<file path="config.mk">
export PLATFORM = ihp-sg13g2
export DESIGN_NAME = serial_mac_unit_flat
export DESIGN_NICKNAME = d
export VERILOG_FILES = /design/src/rtl/serial_mac_unit_if.sv /design/src/rtl/serial_mac_unit.sv /design/src/flat_wrapper.sv
export SDC_FILE = /design/constraint.sdc
export NUM_CORES = 1
export LEC_CHECK = 0
export BUFFER_PORTS_ARGS = -buffer_cell sg13g2_buf_2
export CORE_UTILIZATION = 23
export CTS_CLUSTER_SIZE = 8
export DETAILED_ROUTE_END_ITERATION = 8
export HOLD_SLACK_MARGIN = 0.06
export PLACE_DENSITY_LB_ADDON = 0.1
export SETUP_SLACK_MARGIN = 0.02
export SYNTH_ARGS = -nofsm -noshare
export SYNTH_HDL_FRONTEND = slang
export SYNTH_SLANG_ARGS = --single-unit
export TNS_END_PERCENT = 5
</file>
<file path="constraint.sdc">
create_clock -name clk_i -period 5.8 [get_ports clk_i]
set_input_delay 0.87 -clock clk_i [delete_from_list [all_inputs] [get_ports clk_i]]
set_output_delay 0.87 -clock clk_i [all_outputs]
set_load 0.02 [all_outputs]
</file>
<file path="src/rtl/serial_mac_unit_if.sv">
// ---------------------------------------------------------------------------
// serial_mac_unit_if
//   Start/done MAC handshake between a PID core (master, the initiator) and
//   its serial_mac_unit (slave, the responder).
//
//   Signals (all W bits wide unless noted; W = 2N of the MAC):
//     mul_start_strb  1  master -> slave  1-cycle start request
//     a               W  master -> slave  signed multiplicand
//     b               W  master -> slave  signed multiplier
//     acc             W  master -> slave  signed accumulate addend
//     mul_done_strb   1  slave -> master  1-cycle pulse, out is valid
//     out             W  slave -> master  a*b+acc, held until next completion
// ---------------------------------------------------------------------------
interface serial_mac_unit_if #(
    parameter int W = 82
);
    logic         mul_start_strb;
    logic [W-1:0] a;
    logic [W-1:0] b;
    logic [W-1:0] acc;
    logic         mul_done_strb;
    logic [W-1:0] out;

    modport master (
        output mul_start_strb, a, b, acc,
        input  mul_done_strb, out
    );

    modport slave (
        input  mul_start_strb, a, b, acc,
        output mul_done_strb, out
    );
endinterface : serial_mac_unit_if

</file>
<file path="src/rtl/serial_mac_unit.sv">
// ---------------------------------------------------------------------------
// serial_mac_unit
//   Bit-serial multiply-accumulate responder: out = a*b + acc (mod 2^2N).
//   Shift-add over all 2N bits of the sign-extended multiplier, one step
//   every CLK_DIV_MULTIPLIER clocks. No DSP, one adder.
//
//   Parameters:
//     N                   operand base width; data paths are 2N bits
//     CLK_DIV_MULTIPLIER  clocks per shift-add step (>= 1)
//
//   Ports:
//     clk_i   in  clock, rising edge
//     rst_i   in  synchronous, active-high reset
//     mac     slave modport of serial_mac_unit_if (start/a/b/acc in,
//             done/out out)
//
//   Build option:
//     SERIAL_MAC_EARLY_TERM_EN  when defined, the operation finishes as soon
//                               as no set multiplier bits remain. Results are
//                               identical; only latency changes.
// ---------------------------------------------------------------------------
module serial_mac_unit #(
    parameter int N                  = 41,
    parameter int CLK_DIV_MULTIPLIER = 50
) (
    input  logic             clk_i,
    input  logic             rst_i,
    serial_mac_unit_if.slave mac
);
    localparam int W     = 2 * N;
    localparam int BIT_W = $clog2(W);
    localparam int DIV_W = $clog2(CLK_DIV_MULTIPLIER) + 1;

    localparam logic [BIT_W-1:0] BIT_LAST = BIT_W'(W - 1);
    localparam logic [DIV_W-1:0] DIV_LAST = DIV_W'(CLK_DIV_MULTIPLIER - 1);

    typedef enum logic {
        IDLE = 1'b0,
        RUN  = 1'b1
    } state_t;

    state_t           state;
    logic [DIV_W-1:0] div_cnt;
    logic [BIT_W-1:0] bit_cnt;
    logic [W-1:0]     acc_r;
    logic [W-1:0]     mcand_r;
    logic [W-1:0]     mplier_r;
    logic [W-1:0]     out_r;
    logic             done_r;

    logic [W-1:0]     sum;
    logic             step_en;
    logic             last_step;

    // Partial product of the current multiplier bit added into the running sum.
    assign sum     = acc_r + (mplier_r[0] ? mcand_r : '0);
    assign step_en = (div_cnt == DIV_LAST);

`ifdef SERIAL_MAC_EARLY_TERM_EN
    // Finish once the bit being consumed is the last set one. A negative
    // multiplier keeps its sign-extended ones, so it still runs all 2N steps.
    assign last_step = (bit_cnt == BIT_LAST) || ((mplier_r >> 1) == '0);
`else
    assign last_step = (bit_cnt == BIT_LAST);
`endif

    assign mac.mul_done_strb = done_r;
    assign mac.out           = out_r;

    // NOTE: all state below is clocked, so it uses non-blocking assignments;
    // every register, including the wide work registers, is cleared by reset
    // so an aborted operation leaves no stale partial sum behind.
    always_ff @(posedge clk_i) begin
        if (rst_i) begin
            state    <= IDLE;
            div_cnt  <= '0;
            bit_cnt  <= '0;
            acc_r    <= '0;
            mcand_r  <= '0;
            mplier_r <= '0;
            out_r    <= '0;
            done_r   <= 1'b0;
        end else begin
            done_r <= 1'b0;
            case (state)
                IDLE: begin
                    if (mac.mul_start_strb) begin
                        acc_r    <= mac.acc;
                        mcand_r  <= mac.a;
                        mplier_r <= mac.b;
                        div_cnt  <= '0;
                        bit_cnt  <= '0;
                        state    <= RUN;
                    end
                end
                RUN: begin
                    // Start requests are ignored here, including the cycle of
                    // the final step.
                    if (step_en) begin
                        div_cnt  <= '0;
                        acc_r    <= sum;
                        mcand_r  <= mcand_r << 1;
                        mplier_r <= mplier_r >> 1;
                        bit_cnt  <= bit_cnt + BIT_W'(1);
                        if (last_step) begin
                            out_r  <= sum;
                            done_r <= 1'b1;
                            state  <= IDLE;
                        end
                    end else begin
                        div_cnt <= div_cnt + DIV_W'(1);
                    end
                end
                default: state <= IDLE;
            endcase
        end
    end
endmodule : serial_mac_unit

</file>
<file path="src/flat_wrapper.sv">
// flat-port wrapper written by rule: the top's interface ports become plain ports
module serial_mac_unit_flat 
#(
    parameter int N                  = 41,
    parameter int CLK_DIV_MULTIPLIER = 50
)
  (clk_i, rst_i, mac_mul_start_strb, mac_a, mac_b, mac_acc, mac_mul_done_strb, mac_out);
  serial_mac_unit_if #(.W((2 * N))) mac_i ();
  input  logic clk_i;
  input  logic rst_i;
  input wire logic [$bits(mac_i.mul_start_strb)-1:0] mac_mul_start_strb;
  input wire logic [$bits(mac_i.a)-1:0] mac_a;
  input wire logic [$bits(mac_i.b)-1:0] mac_b;
  input wire logic [$bits(mac_i.acc)-1:0] mac_acc;
  output wire logic [$bits(mac_i.mul_done_strb)-1:0] mac_mul_done_strb;
  output wire logic [$bits(mac_i.out)-1:0] mac_out;
  assign mac_i.mul_start_strb = mac_mul_start_strb;
  assign mac_i.a = mac_a;
  assign mac_i.b = mac_b;
  assign mac_i.acc = mac_acc;
  assign mac_mul_done_strb = mac_i.mul_done_strb;
  assign mac_out = mac_i.out;
  serial_mac_unit #(.N(N), .CLK_DIV_MULTIPLIER(CLK_DIV_MULTIPLIER)) u_core (.clk_i(clk_i), .rst_i(rst_i), .mac(mac_i));
endmodule
</file>
==> flow_summary.ini, run 1 <==
[floorplanning]
core_sq_um = 214000
rows = 122
die_area_sq_um = 251000
die_h_um = 501
die_w_um = 501
io_pins = 332
initial_core_util = 0.233
taps = 0

[cells_and_area]
finish.instance_area_sq_um = 57400
post_route_cells_drive_above_1_share = 0.0872
mostFrequentLayoutCells = nor2_1 (523), buf_1 (479), dfrbpq_1 (344), tiehi (344), o21ai_1 (334)
final_common_cell = nor2_1
nNetsFinal = 4845
synthToLayoutAreaGrowth_pct = 15.1

[sta]
tightest_slew_ns = 0.841
slew_viol_final = 0
clock.fmax_mhz = 246
worst_slack_ns = 1.74
whs_ns = 0.292
layout_worst_path_cycle_share = 0.701
finClkSkew_ns = 0.0224
hold_viol = 0
grt_setup_unrepaired = false
fin_crit_ns = 4.06
fin_setup_tns_ns = 0
max-slew-margin-rel = 0.665
fanout_violations = 0
setup_viol = 0

[clock_tree]
cts_sinks = 344
cts_tree = built
cts.clk_slew.worst_paths_ns = 0.03
numCtsBuffers = 53
cts_resized = 0
htree_num_levels = 3
insertion_delay_ns = 0.32
cts_root_buf = buf_16
hold_buffers = 0
postCtsSetupBuffers = 0
clockBufferDepth = 3

[synthesis]
synthesis.area_sq_um = 49900
synth.distinct_cells = 36
ys_seq_area_frac = 0.338
yosys.area.top_type = dfrbpq_1
synth_area_leaders = dfrbpq_1 (34%), nor2_1 (7.6%), a221oi_1 (6.3%)
synth_top_area_share = 0.338
synth_flop_cell = dfrbpq_1
ys_seq_elements = 344
syn_inst = 3882
synth_area_per_cell_sq_um = 12.9
synth_warnings = 1

[grt]
grt_pass1_wl_mm = 228
antenna_found_initial = 2
grt_pass1_vias = 29684
grt_remaining_overflow = 0
grt_usage = 0.0793
grt_start_max_net_pins = 9

[setup_path]
cp_max_fo = 8
r2r_end = u_core.mac.out[78]
cpPeakStageDelay_ns = 0.62
critPathLaunch = u_core.mplier_r[0]
critical_path_class = reg -> reg
path_cells = buf_2, buf_1, buf_1, buf_1, buf_1, nand4_1, nand3_1, and4_1, a21o_2, nand4_1, a21o_1, a21o_2, a221oi_1, o21ai_1, a221oi_1, mux2_1, o21ai_1
worstSetupEndpointType = flop
cp_num_cells = 17
critPathArrivalTime_ns = 4.24
crit_required_ns = 5.98
crit_family = compound AO/OA/AOI/OAI gates
startpoint_type = flop
crit_path_end = u_core.mac.out[78]
critPathSlowestCell = a221oi_1
cp_common_cell = buf_1
path_buf_inv = 5
r2r_slack_ns = 1.74
ff2ff_path_depth = 17
r2r_start = u_core.mplier_r[0]

[routing]
via_count = 28092
viasPerCell = 6.10
drtIter0Drc = 1532
drc_errors = 0
wirelength_mm = 158
drtAntennaViolNets = 0
dr.pass1.iters = 4
avgRoutedWirePerCell_um = 34.2

[pwr]
leakage_nw = 9930
p_per_area_nw_per_um2 = 115
irDropWorstVdd_uv = 2110

[place]
place_congestion = 0.519
dp_hpwl_mm = 130
dp_slack_ns = 1.71
placed_area_sq_um = 54800
numPortBuffers = 331

[run]
drv_cap = 0

[min_path]
hold_class = reg -> reg
min_path_cells = 2

[run_status]
status = finished, final reports clean
report_power, final:
group	internal [mW]	switching [mW]	total, mW
Sequential	3.36	0.0939	3.46
Clock	1.45	0.836	2.30
Combinational	0.315	0.539	0.854
Total	5.13	1.47	6.61
metal layers:
layer   global-route usage  wire, um  up-vias
Metal1                   -         -    14751
Metal2               0.181     79400    13014
Metal3               0.139     75700      321
Metal4            0.000246      2370        6
Metal5            0.000108        93        -
cells by family after synthesis:
kind of cell,after synthesis,share of synthesized area
AND/OR/NAND/NOR,1768,0.299
AO/OA/AOI/OAI,1003,0.215
XOR/XNOR,181,0.0526
buffers and inverters,570,0.0904
other,1,0.000145
multiplexers,15,0.00545
flip-flops,344,0.338
through the flow:
| stage | instances | total power, mW | util |
|---|---|---|---|
| final | 4602 | 6.61 | 0.268 |
| after CTS | 4601 | 6.66 | 0.268 |
| after global placement | 4541 | 4.35 | 0.255 |
| after detailed placement | 4541 | 4.34 | 0.255 |
| after floorplan | 4225 | 4.04 | - |
| after global routing | 4601 | 6.87 | 0.268 |
worst min path at each step:
stage,slack [ns],to,start
5_1_grt,0.32,u_core.mac.out[7],u_core.mac.out[7]
3_5_place_dp,0.29,u_core.mac.out[45],u_core.mac.out[45]
2_1_floorplan,0.28,u_core.mplier_r[81],u_core.mplier_r[81]
4_1_cts,0.30,u_core.mac.out[45],u_core.mac.out[45]
6_report,0.29,u_core.mac.out[45],u_core.mac.out[45]
3_3_place_gp,0.28,u_core.mac.out[45],u_core.mac.out[45]
registers in the layout, indices dropped and copies added, names as in the netlist:
signal,count
u_core.mac.out,82
u_core.mplier_r,82
u_core.acc_r,82
u_core.state,1
u_core.bit_cnt,7
u_core.mac.mul_done_strb,1
u_core.mcand_r,82
u_core.div_cnt,7
area by class of cell:
class	count	area [sq um]
clock buffer	58	2630
timing repair buffer	811	6490
antenna	1	5.44
multi-input combinational	2967	28500
tie	344	2500
sequential	344	16900
clock inverter	2	10.9
fill	15307	157000
inverter	75	408
cells in the mapped netlist (all sizes together), types with 5 or more instances:
master and number:
or2 62, a21oi 281, nand2b 30, a221oi 218, mux2 15, buf 495, xnor2 100, inv 75
nor2 523, or4 5, nor3 228, nand3 127, nand3b 14, o21ai 334, or3 7, and3 28
dfrbpq 344, nor4 22, nand2 317, xor2 81, a22oi 117, nor2b 311, and2 53, and4 16
a21o 53, nand4 25
worst reg2reg max path, stage delays in order (launching register included):
cell and delay [ns]:
dfrbpq_1 0.29, buf_2 0.19, buf_1 0.17, buf_1 0.19
buf_1 0.18, buf_1 0.18, nand4_1 0.14, nand3_1 0.09
and4_1 0.16, a21o_2 0.13, nand4_1 0.39, a21o_1 0.32
a21o_2 0.20, a221oi_1 0.62, o21ai_1 0.15, a221oi_1 0.27
mux2_1 0.22, o21ai_1 0.03
No activity file was read; power rests on OpenSTA's default activity.
==> run 2, diff against run 1 <==
Settings changed: ABC_AREA set to 1.
Clock period 5.8 ns to 3.3 ns, I/O delays scaled along.
==> run 2 against run 1 <==
  * Worst setup slack worse by 1.4 ns
  * Cell area is 18% lower
  * Combinational power is 24% higher
  * Routed wire length is 29% lower
  * Clock skew is 0.0078 ns lower
  * Clock-buffer cell count is 1 lower
  * Synthesized cell count is 24% lower
  * Clock power is 71% higher
  * Global-route usage is 0.78 points lower
  * Critical endpoint is now u_core.mac.out[76]
  * Highest routed layer is now Metal4
==> flow_summary.ini, run 2 <==
[sta]
grt_setup_unrepaired = true
finClkSkew_ns = 0.0146
whs_ns = 0.287
fanout_violations = 0
tightest_slew_ns = 0.390
layout_worst_path_cycle_share = 0.896
fin_setup_tns_ns = 0
setup_viol = 0
fin_crit_ns = 2.96
hold_viol = 0
clock.fmax_mhz = 338
slew_viol_final = 0
max-slew-margin-rel = 0.845

[cells_and_area]
final_common_cell = o21ai_1
synthToLayoutAreaGrowth_pct = 20.4
post_route_cells_drive_above_1_share = 0.144
nNetsFinal = 3982
post-route-util = 0.281
fill_cells = 11899
diodes = 0
mostFrequentLayoutCells = o21ai_1 (462), a21oi_1 (460), inv_1 (392)

[clock_tree]
cts_root_buf = buf_16
hold_buffers = 0
numCtsBuffers = 52
cts_tree = built
clockBufferDepth = 3
cts_sinks = 344
htree_num_levels = 3
cts.clk_slew.worst_paths_ns = 0.03
insertion_delay_ns = 0.31

[pwr]
irDropWorstVdd_uv = 14200
p_per_area_nw_per_um2 = 233
leakage_nw = 7700

[synthesis]
synth_flop_cell = dfrbpq_1
synthSimpleGateAreaFrac = 0.210
synth.distinct_cells = 37
synthMuxAreaShare = 0
synth_area_per_cell_sq_um = 13.4
yosys.area.top_type = dfrbpq_1
synth_xor_area_frac = 0.0288
synth_common_cells = o21ai_1 (462), a21oi_1 (460), inv_1 (392), dfrbpq_1 (344), nand2_1 (285)
ys_seq_area_frac = 0.429
synth_warnings = 1
synth_compound_area_frac = 0.228
synth_most_common_cell = o21ai_1
synth_comb_area_leader = compound AO/OA/AOI/OAI gates
synth_top_area_share = 0.429
syn_inst = 2933
synth_area_leaders = dfrbpq_1 (43%), o21ai_1 (11%), a21oi_1 (11%)
synthesis.area_sq_um = 39300
ys_seq_elements = 344

[routing]
wl_metal2_mm = 54.4
via_count = 20350
wirelength_mm = 112
route.top_layer_used = Metal4
avgRoutedWirePerCell_um = 30.0
viasPerCell = 5.45
dr.pass1.iters = 4
metal3_length_mm = 56.8
metal4_length_mm = 1.03
drtAntennaViolNets = 0
drc_errors = 0
drtIter0Drc = 686

[grt]
grt_pass1_vias = 22035
grt_start_max_net_pins = 9
grt_remaining_overflow = 0
grt_pass1_wl_mm = 164
antenna_found_initial = 0
grt_usage = 0.0715

[setup_path]
startpoint_type = flop
cp_max_fo = 6
critPathArrivalTime_ns = 3.14
worstSetupEndpointType = flop
crit_family = simple AND/OR/NAND/NOR gates
cpPeakStageDelay_ns = 0.25
cp_common_cell = nand2_2
r2r_start = u_core.mplier_r[0]
critPathLaunch = u_core.mplier_r[0]
path_buf_inv = 1
critPathSlowestCell = dfrbpq_2
critical_path_class = reg -> reg
crit_required_ns = 3.49

[min_path]
hold_class = reg -> reg
hold_start = u_core.mac.out[52]

[place]
numPortBuffers = 331
dp_hpwl_mm = 93.8
place_congestion = 0.512

[run_status]
status = finished, final reports clean

[floorplanning]
initial_core_util = 0.233
io_pins = 332
taps = 0
die_w_um = 448
die_h_um = 448
rows = 108
die_area_sq_um = 201000
core_sq_um = 169000

[run]
drv_cap = 0
[run 2: metal layers]
| layer | vias up | global-route usage |
|---|---|---|
| Metal1 | 11125 | - |
| Metal2 | 9080 | 0.155 |
| Metal3 | 145 | 0.132 |
| Metal4 | 0 | 0.000661 |
| Metal5 | - | 0 |
[run 2: kinds of logic after synthesis]
family	Yosys count
AO/OA/AOI/OAI	969
AND/OR/NAND/NOR	969
other	1
flip-flops	344
buffers and inverters	572
XOR/XNOR	78
[run 2: worst paths after layout]
check | to | slack (ns) | cells past startpoint
setup reg to reg | u_core.mac.out[76] | 0.34 | 37
hold reg to reg | u_core.mac.out[52] | 0.29 | 2
setup / recovery | u_core.mac.out[76] | 0.34 | 37
hold / removal | u_core.mac.out[52] | 0.29 | 2
[run 2: power breakdown]
part	switching (mW)	internal [mW]
combinational	0.711	0.347
clock	1.43	2.51
sequential	0.0825	5.92
total	2.22	8.78
[run 2: repair_timing]
item | 4_1_cts | 5_1_grt
setup buffers | 0 | 2
endpoints found under the hold margin | 0 | 0
resized for setup | 0 | 2
setup endpoints to repair | 0 | 24
[run 2: worst reg2reg max path: cells and delay by family, from the launching register on]
kind | cells | stage delay, ns
and+or+nand+nor | 33 | 2.09
AOI/OAI and AO/OA | 3 | 0.39
DFF | 1 | 0.25
buffers and inverters | 1 | 0.12
[run 2: final cells by class]
cell class / instances / area, sq um / share of cell area
inverter: 402 / 2250 / 0.0476
sequential: 344 / 16900 / 0.356
multi-input combinational: 2016 / 18300 / 0.387
clock buffer: 57 / 2590 / 0.0547
timing repair buffer: 573 / 4790 / 0.101
tie: 344 / 2500 / 0.0528
[run 2: per-stage QoR]
step	instance area [sq um]	worst slack, ns	total power [mW]	instances
after floorplan	41800	0.875	6.72	3276
after global placement	44700	0.232	7.14	3677
after detailed placement	44700	0.184	7.12	3677
after CTS	47300	0.164	11.1	3734
after global routing	47300	0.0183	11.4	3736
final	47300	0.344	11.0	3736
==> run 3, diff against run 2 <==
Settings changed: PLACE_DENSITY set to 0.36, PLACE_DENSITY_LB_ADDON 0.1 to unset.
==> run 3 against run 2 <==
  * Register-to-register slack about the same
  * Worst setup slack improved by 0.011 ns
  * Total power about the same
  * Critical path depth down 1
  * Hold slack lost 0.0038 ns
  * Flip-flop and latch count unchanged
  * Critical endpoint is now u_core.acc_r[63]
  * Largest cell class unchanged
  * Highest routed layer is now Metal5
==> flow_summary.ini, run 3 (same netlist as run 2, synthesis figures left out) <==
[pwr]
sequentialPowerShare = 0.545
irDropWorstVdd_uv = 6610
switchingPower_mw = 2.22
clockPowerShare = 0.358
swShare = 0.201
leakage_nw = 7680
combPwrFrac = 0.097
p_per_area_nw_per_um2 = 232
p_int_mw = 8.78

[sta]
fin_setup_tns_ns = 0
setup_viol = 0
fin_crit_ns = 2.95
worst_slack_ns = 0.355
slew_viol_final = 0
max-slew-margin-rel = 0.763
fanout_violations = 0
hold_viol = 0
grt_setup_unrepaired = false
layout_worst_path_cycle_share = 0.892
tightest_slew_ns = 0.593
clock.fmax_mhz = 340
finClkSkew_ns = 0.0185

[cells_and_area]
post-route-util = 0.281
mostFrequentLayoutCells = o21ai_1 (462), a21oi_1 (460), inv_1 (392)
synthToLayoutAreaGrowth_pct = 20.6
diodes = 0
post_route_cells_drive_above_1_share = 0.147
nNetsFinal = 3984
instances_no_fill = 3738
finish.instance_area_sq_um = 47400
final_common_cell = o21ai_1

[setup_path]
path_buf_inv = 4
critPathArrivalTime_ns = 3.12
cp_common_cell = nand2_2
cpPeakStageDelay_ns = 0.23
critPathLaunch = u_core.mplier_r[0]
ff2ff_path_depth = 36
critical_path_class = reg -> reg
r2r_start = u_core.mplier_r[0]
r2r_end = u_core.acc_r[63]
worstSetupEndpointType = flop
critPathSlowestCell = dfrbpq_1
cp_max_fo = 8
r2r_slack_ns = 0.35
crit_family = simple AND/OR/NAND/NOR gates
crit_required_ns = 3.47
startpoint_type = flop

[floorplanning]
io_pins = 332
taps = 0
initial_core_util = 0.233
rows = 108
die_h_um = 448
core_sq_um = 169000
die_area_sq_um = 201000
die_w_um = 448

[routing]
dr.pass1.iters = 4
drc_errors = 0
via_count = 20332
drtIter0Drc = 734
drtAntennaViolNets = 0
viasPerCell = 5.44
wirelength_mm = 113
avgRoutedWirePerCell_um = 30.2

[run_status]
status = finished, final reports clean

[min_path]
min_path_cells = 1
min_to = u_core.bit_cnt[6]
hold_class = reg -> reg
hold_start = u_core.bit_cnt[6]

[clock_tree]
clockBufferDepth = 3
insertion_delay_ns = 0.30
cts_root_buf = buf_16
hold_buffers = 0
cts_resized = 0
cts_tree = built
postCtsSetupBuffers = 0
htree_num_levels = 3
numCtsBuffers = 52
cts_sinks = 344
cts.clk_slew.worst_paths_ns = 0.03

[grt]
antenna_found_initial = 1
grt_start_max_net_pins = 9
grt_usage = 0.0717
grt_remaining_overflow = 0
grt_pass1_vias = 22096
grt_pass1_wl_mm = 164

[run]
drv_cap = 0

[place]
placed_area_sq_um = 44800
numPortBuffers = 331
dp_slack_ns = 0.332
place_inst = 3681
place_congestion = 0.514
dp_hpwl_mm = 94.7
-- run 3: final cells by class --
class | instances | area (sq um)
Sequential cell | 344 | 16900
Multi-Input combinational cell | 2016 | 18300
Timing Repair Buffer | 575 | 4850
Inverter | 402 | 2250
Tie cell | 344 | 2500
Fill cell | 11956 | 121000
Clock buffer | 57 | 2590
-- run 3: metrics by stage --
step,power [mW],hold WS (ns)
final,11.0,0.283
after global routing,11.4,0.303
after CTS,11.1,0.286
after detailed placement,7.13,0.279
after global placement,7.15,0.281
after floorplan,6.72,0.262
-- run 3: worst max-delay path by stage --
stage | end | slack (ns) | depth (start not counted)
floorplan | u_core.acc_r[75] | 0.88 | 35
global route | u_core.acc_r[71] | 0.02 | 39
finish | u_core.acc_r[63] | 0.35 | 36
CTS | u_core.acc_r[71] | 0.33 | 36
global placement | u_core.acc_r[63] | 0.37 | 36
detailed placement | u_core.acc_r[71] | 0.33 | 36
-- run 3: metal layers --
| layer | wire length (um) | share of wire | GRT usage |
|---|---|---|---|
| Metal5 | 50 | 0.00044 | 0 |
| Metal2 | 55500 | 0.49 | 0.157 |
| Metal4 | 1150 | 0.010 | 0 |
| Metal3 | 56300 | 0.50 | 0.131 |
-- run 3: power by group through the flow --
stage                     combinational [mW]  clock [mW]  sequential, mW
after global placement                  1.09           0            6.05
after global routing                    1.22        4.19            6.02
after CTS                               1.08        4.03            6.00
final                                   1.06        3.94            6.00
after detailed placement                1.08           0            6.05
after floorplan                        0.701           0            6.02
